**src/rtl/multicycle_ctrl.sv**
```systemverilog
// Multicycle LEGv8 control FSM: drives ALU/datapath selects from state; 3-5 cycles per instruction.
// Memory strobes hold until MEM_READY; illegal opcodes park in a sticky halt until RST.
module multicycle_ctrl (
  input  logic        CLK,
  input  logic        RST,
  input  logic [10:0] OPCODE,
  input  logic        ZERO,
  input  logic        MEM_READY,
  output logic [3:0]  ALU_CTRL,
  output logic [1:0]  ALU_SRC_A,
  output logic [1:0]  ALU_SRC_B,
  output logic        PC_WRITE,
  output logic        PC_SRC,
  output logic        IR_WRITE,
  output logic        I_OR_D,
  output logic        MEM_READ,
  output logic        MEM_WRITE,
  output logic        REG_WRITE,
  output logic        MEM_TO_REG,
  output logic        REG2_LOC,
  output logic        HALTED
);

  typedef enum logic [3:0] {
    st_fetch, st_decode, st_exec_r, st_wb_r, st_addr, st_mem_rd,
    st_wb_ld, st_mem_wr, st_cbz_ex, st_br, st_halt
  } state_t;

  state_t state;

  logic is_add, is_sub, is_and, is_orr, is_r, is_ldur, is_stur, is_cbz, is_b;

  assign is_add  = (OPCODE == 11'h458);
  assign is_sub  = (OPCODE == 11'h658);
  assign is_and  = (OPCODE == 11'h450);
  assign is_orr  = (OPCODE == 11'h550);
  assign is_r    = is_add | is_sub | is_and | is_orr;
  assign is_ldur = (OPCODE == 11'h7C2);
  assign is_stur = (OPCODE == 11'h7C0);
  assign is_cbz  = (OPCODE[10:3] == 8'hB4);     // 0x5A0-0x5A7
  assign is_b    = (OPCODE[10:5] == 6'b000101); // 0x0A0-0x0BF

  always_ff @(posedge CLK) begin
    if (RST) begin
      state <= st_fetch;
    end else begin
      case (state)
        st_fetch:  if (MEM_READY) state <= st_decode;
        st_decode: begin
          if (is_r)                   state <= st_exec_r;
          else if (is_ldur | is_stur) state <= st_addr;
          else if (is_cbz)            state <= st_cbz_ex;
          else if (is_b)              state <= st_br;
          else                        state <= st_halt;
        end
        st_exec_r: state <= st_wb_r;
        st_wb_r:   state <= st_fetch;
        st_addr:   state <= is_ldur ? st_mem_rd : st_mem_wr;
        st_mem_rd: if (MEM_READY) state <= st_wb_ld;
        st_wb_ld:  state <= st_fetch;
        st_mem_wr: if (MEM_READY) state <= st_fetch;
        st_cbz_ex: state <= st_fetch;
        st_br:     state <= st_fetch;
        st_halt:   state <= st_halt;
        default:   state <= st_fetch;
      endcase
    end
  end

  // Outputs are decoded combinationally and forced low for as long as RST is held.
  always_comb begin
    ALU_CTRL   = 4'd0;
    ALU_SRC_A  = 2'd0;
    ALU_SRC_B  = 2'd0;
    PC_WRITE   = 1'b0;
    PC_SRC     = 1'b0;
    IR_WRITE   = 1'b0;
    I_OR_D     = 1'b0;
    MEM_READ   = 1'b0;
    MEM_WRITE  = 1'b0;
    REG_WRITE  = 1'b0;
    MEM_TO_REG = 1'b0;
    REG2_LOC   = 1'b0;
    HALTED     = 1'b0;
    if (!RST) begin
      case (state)
        st_fetch: begin
          MEM_READ  = 1'b1;
          ALU_SRC_B = 2'd1;
          ALU_CTRL  = 4'd2;
          IR_WRITE  = MEM_READY;
          PC_WRITE  = MEM_READY;
        end
        st_decode: begin
          ALU_SRC_A = 2'd2;
          ALU_SRC_B = 2'd3;
          ALU_CTRL  = 4'd2;
          REG2_LOC  = is_stur | is_cbz;
        end
        st_exec_r: begin
          ALU_SRC_A = 2'd1;
          if (is_sub)      ALU_CTRL = 4'd6;
          else if (is_and) ALU_CTRL = 4'd0;
          else if (is_orr) ALU_CTRL = 4'd1;
          else             ALU_CTRL = 4'd2;
        end
        st_wb_r:   REG_WRITE = 1'b1;
        st_addr: begin
          ALU_SRC_A = 2'd1;
          ALU_SRC_B = 2'd2;
          ALU_CTRL  = 4'd2;
        end
        st_mem_rd: begin
          MEM_READ = 1'b1;
          I_OR_D   = 1'b1;
        end
        st_wb_ld: begin
          REG_WRITE  = 1'b1;
          MEM_TO_REG = 1'b1;
        end
        st_mem_wr: begin
          MEM_WRITE = 1'b1;
          I_OR_D    = 1'b1;
        end
        st_cbz_ex: begin
          ALU_CTRL = 4'd7;
          PC_WRITE = ZERO;
          PC_SRC   = 1'b1;
        end
        st_br: begin
          PC_WRITE = 1'b1;
          PC_SRC   = 1'b1;
        end
        st_halt:   HALTED = 1'b1;
        default:   HALTED = 1'b0;
      endcase
    end
  end

endmodule

```
**config.mk**
```make
export PLATFORM = asap7
export DESIGN_NAME = multicycle_ctrl
export DESIGN_NICKNAME = d
export VERILOG_FILES = /design/src/rtl/multicycle_ctrl.sv
export SDC_FILE = /design/constraint.sdc
export NUM_CORES = 1
export LEC_CHECK = 0
export BUFFER_PORTS_ARGS = -buffer_cell BUFx2_ASAP7_75t_R
export CAP_MARGIN = 25
export CORE_MARGIN = 3
export CORE_UTILIZATION = 45
export CORNER = BC
export DETAILED_ROUTE_END_ITERATION = 12
export PLACE_DENSITY = 0.88
export SKIP_CTS_REPAIR_TIMING = 1
export SYNTH_ARGS = -nofsm -noshare
export SYNTH_HDL_FRONTEND = slang
export SYNTH_SLANG_ARGS = --single-unit
```
**constraint.sdc**
```tcl
# times in ps, capacitances in fF
create_clock -name CLK -period 490 [get_ports CLK]
set_clock_uncertainty 20 [all_clocks]
set_input_delay 73.5 -clock CLK [delete_from_list [all_inputs] [get_ports CLK]]
set_output_delay 73.5 -clock CLK [all_outputs]
set_load 5 [all_outputs]
```
==> results_dict.tcl <==
set metrics [dict create \
    status "finished, final reports clean" \
    wl_um 276 \
    avgRoutedWirePerCell_um 1.86 \
    ys_seq_area_share_pct 12.6 \
    ys.warnings.count 1 \
    grt_overflow 0 \
    grt_max_degree 13 \
    total_power_uw 159 \
    nets 135 \
    vias 879 \
    drc 0 \
    drt_iter0_drc 10 \
    cts.sinks 4 \
    syn_area_per_cell_um2 0.103 \
    power.density_nw_per_um2 13200 \
    cts_max_path_buffers 2 \
    hold_class "flip-flop to flip-flop" \
    reg_top3 "state x4" \
    clockRootBuffer "BUFx2" \
    rows 15 \
    start_util_pct 51.2 \
    fin_util_pct 66.6 \
    worst_pin_slew_ps 74.2 \
    firstDrtPassIters 2 \
    cts_tree "built" \
    cap_violations 0 \
    ys_ff_latch 4 \
    htree_levels 1 \
    grt_pass1_vias 928 \
    die_width_um 10.5 \
    period_share_pct 64.6 \
    crit_path_max_fanout 3 \
    core_area_um2 18.2 \
    synthTopCellsByArea "DFFHQNx1 13%, AND3x1 9.4%, AOI21x1 6.3%" \
    tns_ps 0 \
    cts_inserted_buffers 3 \
    largest_reg_flops 4 \
    setup_viol_count_final 0 \
    ant_nets 0 \
    endpoint "ALU_CTRL[1]" \
    synth_area_um2 9.29 \
    slew_violations 0 \
    slew_headroom_pct 76.8 \
    port_buffers 31 \
    rr_worst_depth 5 \
    worstSetupPathType "input pin to primary output" \
    ff2ff_setup_slack_ps 292 \
    reg2reg_from "state[3]$_SDFFE_PP0P_" \
    layout-drive-gt1-share_pct 47.5 \
    regMostFlops "state" \
    vdd_drop_max_mv 3.90 \
    clk_pin_slew_worst_paths_ps 7 \
    synthCells 90 \
    hold_viol_final 0 \
    synth.top_cell.area_share_pct 12.6 \
    start_kind "input pin" \
    cp.arrival_ps 223 \
    n_antenna_cell 0 \
    leakagePower_uw 0.00741 \
    required_ps 397 \
    cp-end-kind "primary output" \
    clkLatencyLatePin_ps 26 \
    synthesis.nets 105 \
    ioPinCount 33 \
    dp_hpwl_um 247 \
    fin_crit_ps 317 \
    area_growth_pct 30.1 \
    place.gp.congestion 0.500 \
    max_freq_mhz 3160 \
    synth_cell_types 33 \
    synth_area_leader_cell "DFFHQNx1" \
    regToRegEndpoint "state[3]$_SDFFE_PP0P_" \
    fill_cells 104 \
    critPathLaunch "OPCODE[5]" \
    rsz0062_at_grt "false" \
    detail_route.vias_per_cell 5.94 \
    die_y_um 10.5 \
    die_area_um2 111 \
    grt_pass1_wl_um 434 \
    grt_util_all_layers_pct 3.06 \
]
-- cell usage after synthesis (all sizes together) --
cell type and n:
AND2 3, AND3 12, AND4 6, AO21 3, AO32 2, AOI21 5, AOI211 1, AOI221 1
BUF 6, DFFHQN 4, INV 15, MAJ 1, NAND2 3, NAND3 1, NOR2 5, NOR3 1
OA21 4, OA211 2, OR2 2, OR3 7, OR4 4, TIELO 1, XOR2 1
-- stage by stage --
step / instances / setup WS, ps / instance area [um2] / hold slack, ps
detailed placement: 145 / 173 / 11.9 / 49.4
floorplan: 90 / 207 / 9.29 / 39.1
finish: 148 / 173 / 12.1 / 51.4
CTS: 148 / 173 / 12.1 / 50.4
global route: 148 / 170 / 12.1 / 52.7
global placement: 145 / 175 / 11.9 / 48.6
-- worst min path at each step --
stage,endpoint,cells past startpoint,startpoint
floorplan,state[1]$_SDFFE_PP0P_,2,state[1]$_SDFFE_PP0P_
global placement,state[1]$_SDFFE_PP0P_,1,state[1]$_SDFFE_PP0P_
detailed placement,state[1]$_SDFFE_PP0P_,1,state[1]$_SDFFE_PP0P_
CTS,state[1]$_SDFFE_PP0P_,1,state[1]$_SDFFE_PP0P_
global route,state[1]$_SDFFE_PP0P_,1,state[1]$_SDFFE_PP0P_
finish,state[1]$_SDFFE_PP0P_,1,state[1]$_SDFFE_PP0P_
-- power breakdown --
group	leakage [uW]	total, uW	switching, uW	internal (uW)
combinational	0.00663	108	56.5	51.0
clock	0.000130	13.1	5.08	8.05
sequential	0.000645	38.4	16.9	21.4
total	0.00741	159	78.6	80.4
-- metal layers --
metal	routed length [um]	up-vias	global-route usage (%)
M1	-	372	-
M6	0	0	0
M2	72	425	4.45
M5	28	0	1.71
M4	53	21	3.43
M3	121	61	5.66
M7	0	-	0
-- critical path: stages --
cell	delay, ps
BUFx2	13
OR3x2	26
OR2x2	18
OR4x1	32
AO32x1	27
AND2x4	14
BUFx2	18
-- cell usage in the layout (no fill, tap or decap), drive strengths merged --
cell	instances
AND2	3
AND3	12
AND4	6
AO21	3
AO32	2
AOI21	5
AOI211	1
AOI221	1
BUF	34
DFFHQN	4
INV	15
MAJ	1
NAND2	3
NAND3	1
NOR2	5
NOR3	1
OA21	4
OA211	2
OR2	2
OR3	7
OR4	4
TIELO	1
XOR2	1
-- cell type report --
| class | count | area, um2 | share of cell area, % |
|---|---|---|---|
| clock buffers | 3 | 0.219 | 1.81 |
| inverters | 15 | 0.685 | 5.67 |
| multi-input cells | 64 | 6.84 | 56.6 |
| flip-flops and latches | 4 | 1.17 | 9.65 |
| well taps | 30 | 0.875 | 7.24 |
| tie cells | 1 | 0.0437 | 0.362 |
| repair buffers | 31 | 2.26 | 18.7 |
-- logic make-up (layout without fill, tap and decap cells) --
family	count (synthesis)	count (layout)	share of synthesized area (%)
other	1	1	0.471
and+or+nand+nor	44	44	47.7
xor gates and xnor gates	1	1	1.73
buffers and inverters	21	49	13.3
adders and majority gates	1	1	1.41
DFF	4	4	12.6
AOI/OAI and AO/OA	18	18	22.8
(Power assumes the default switching activity.)
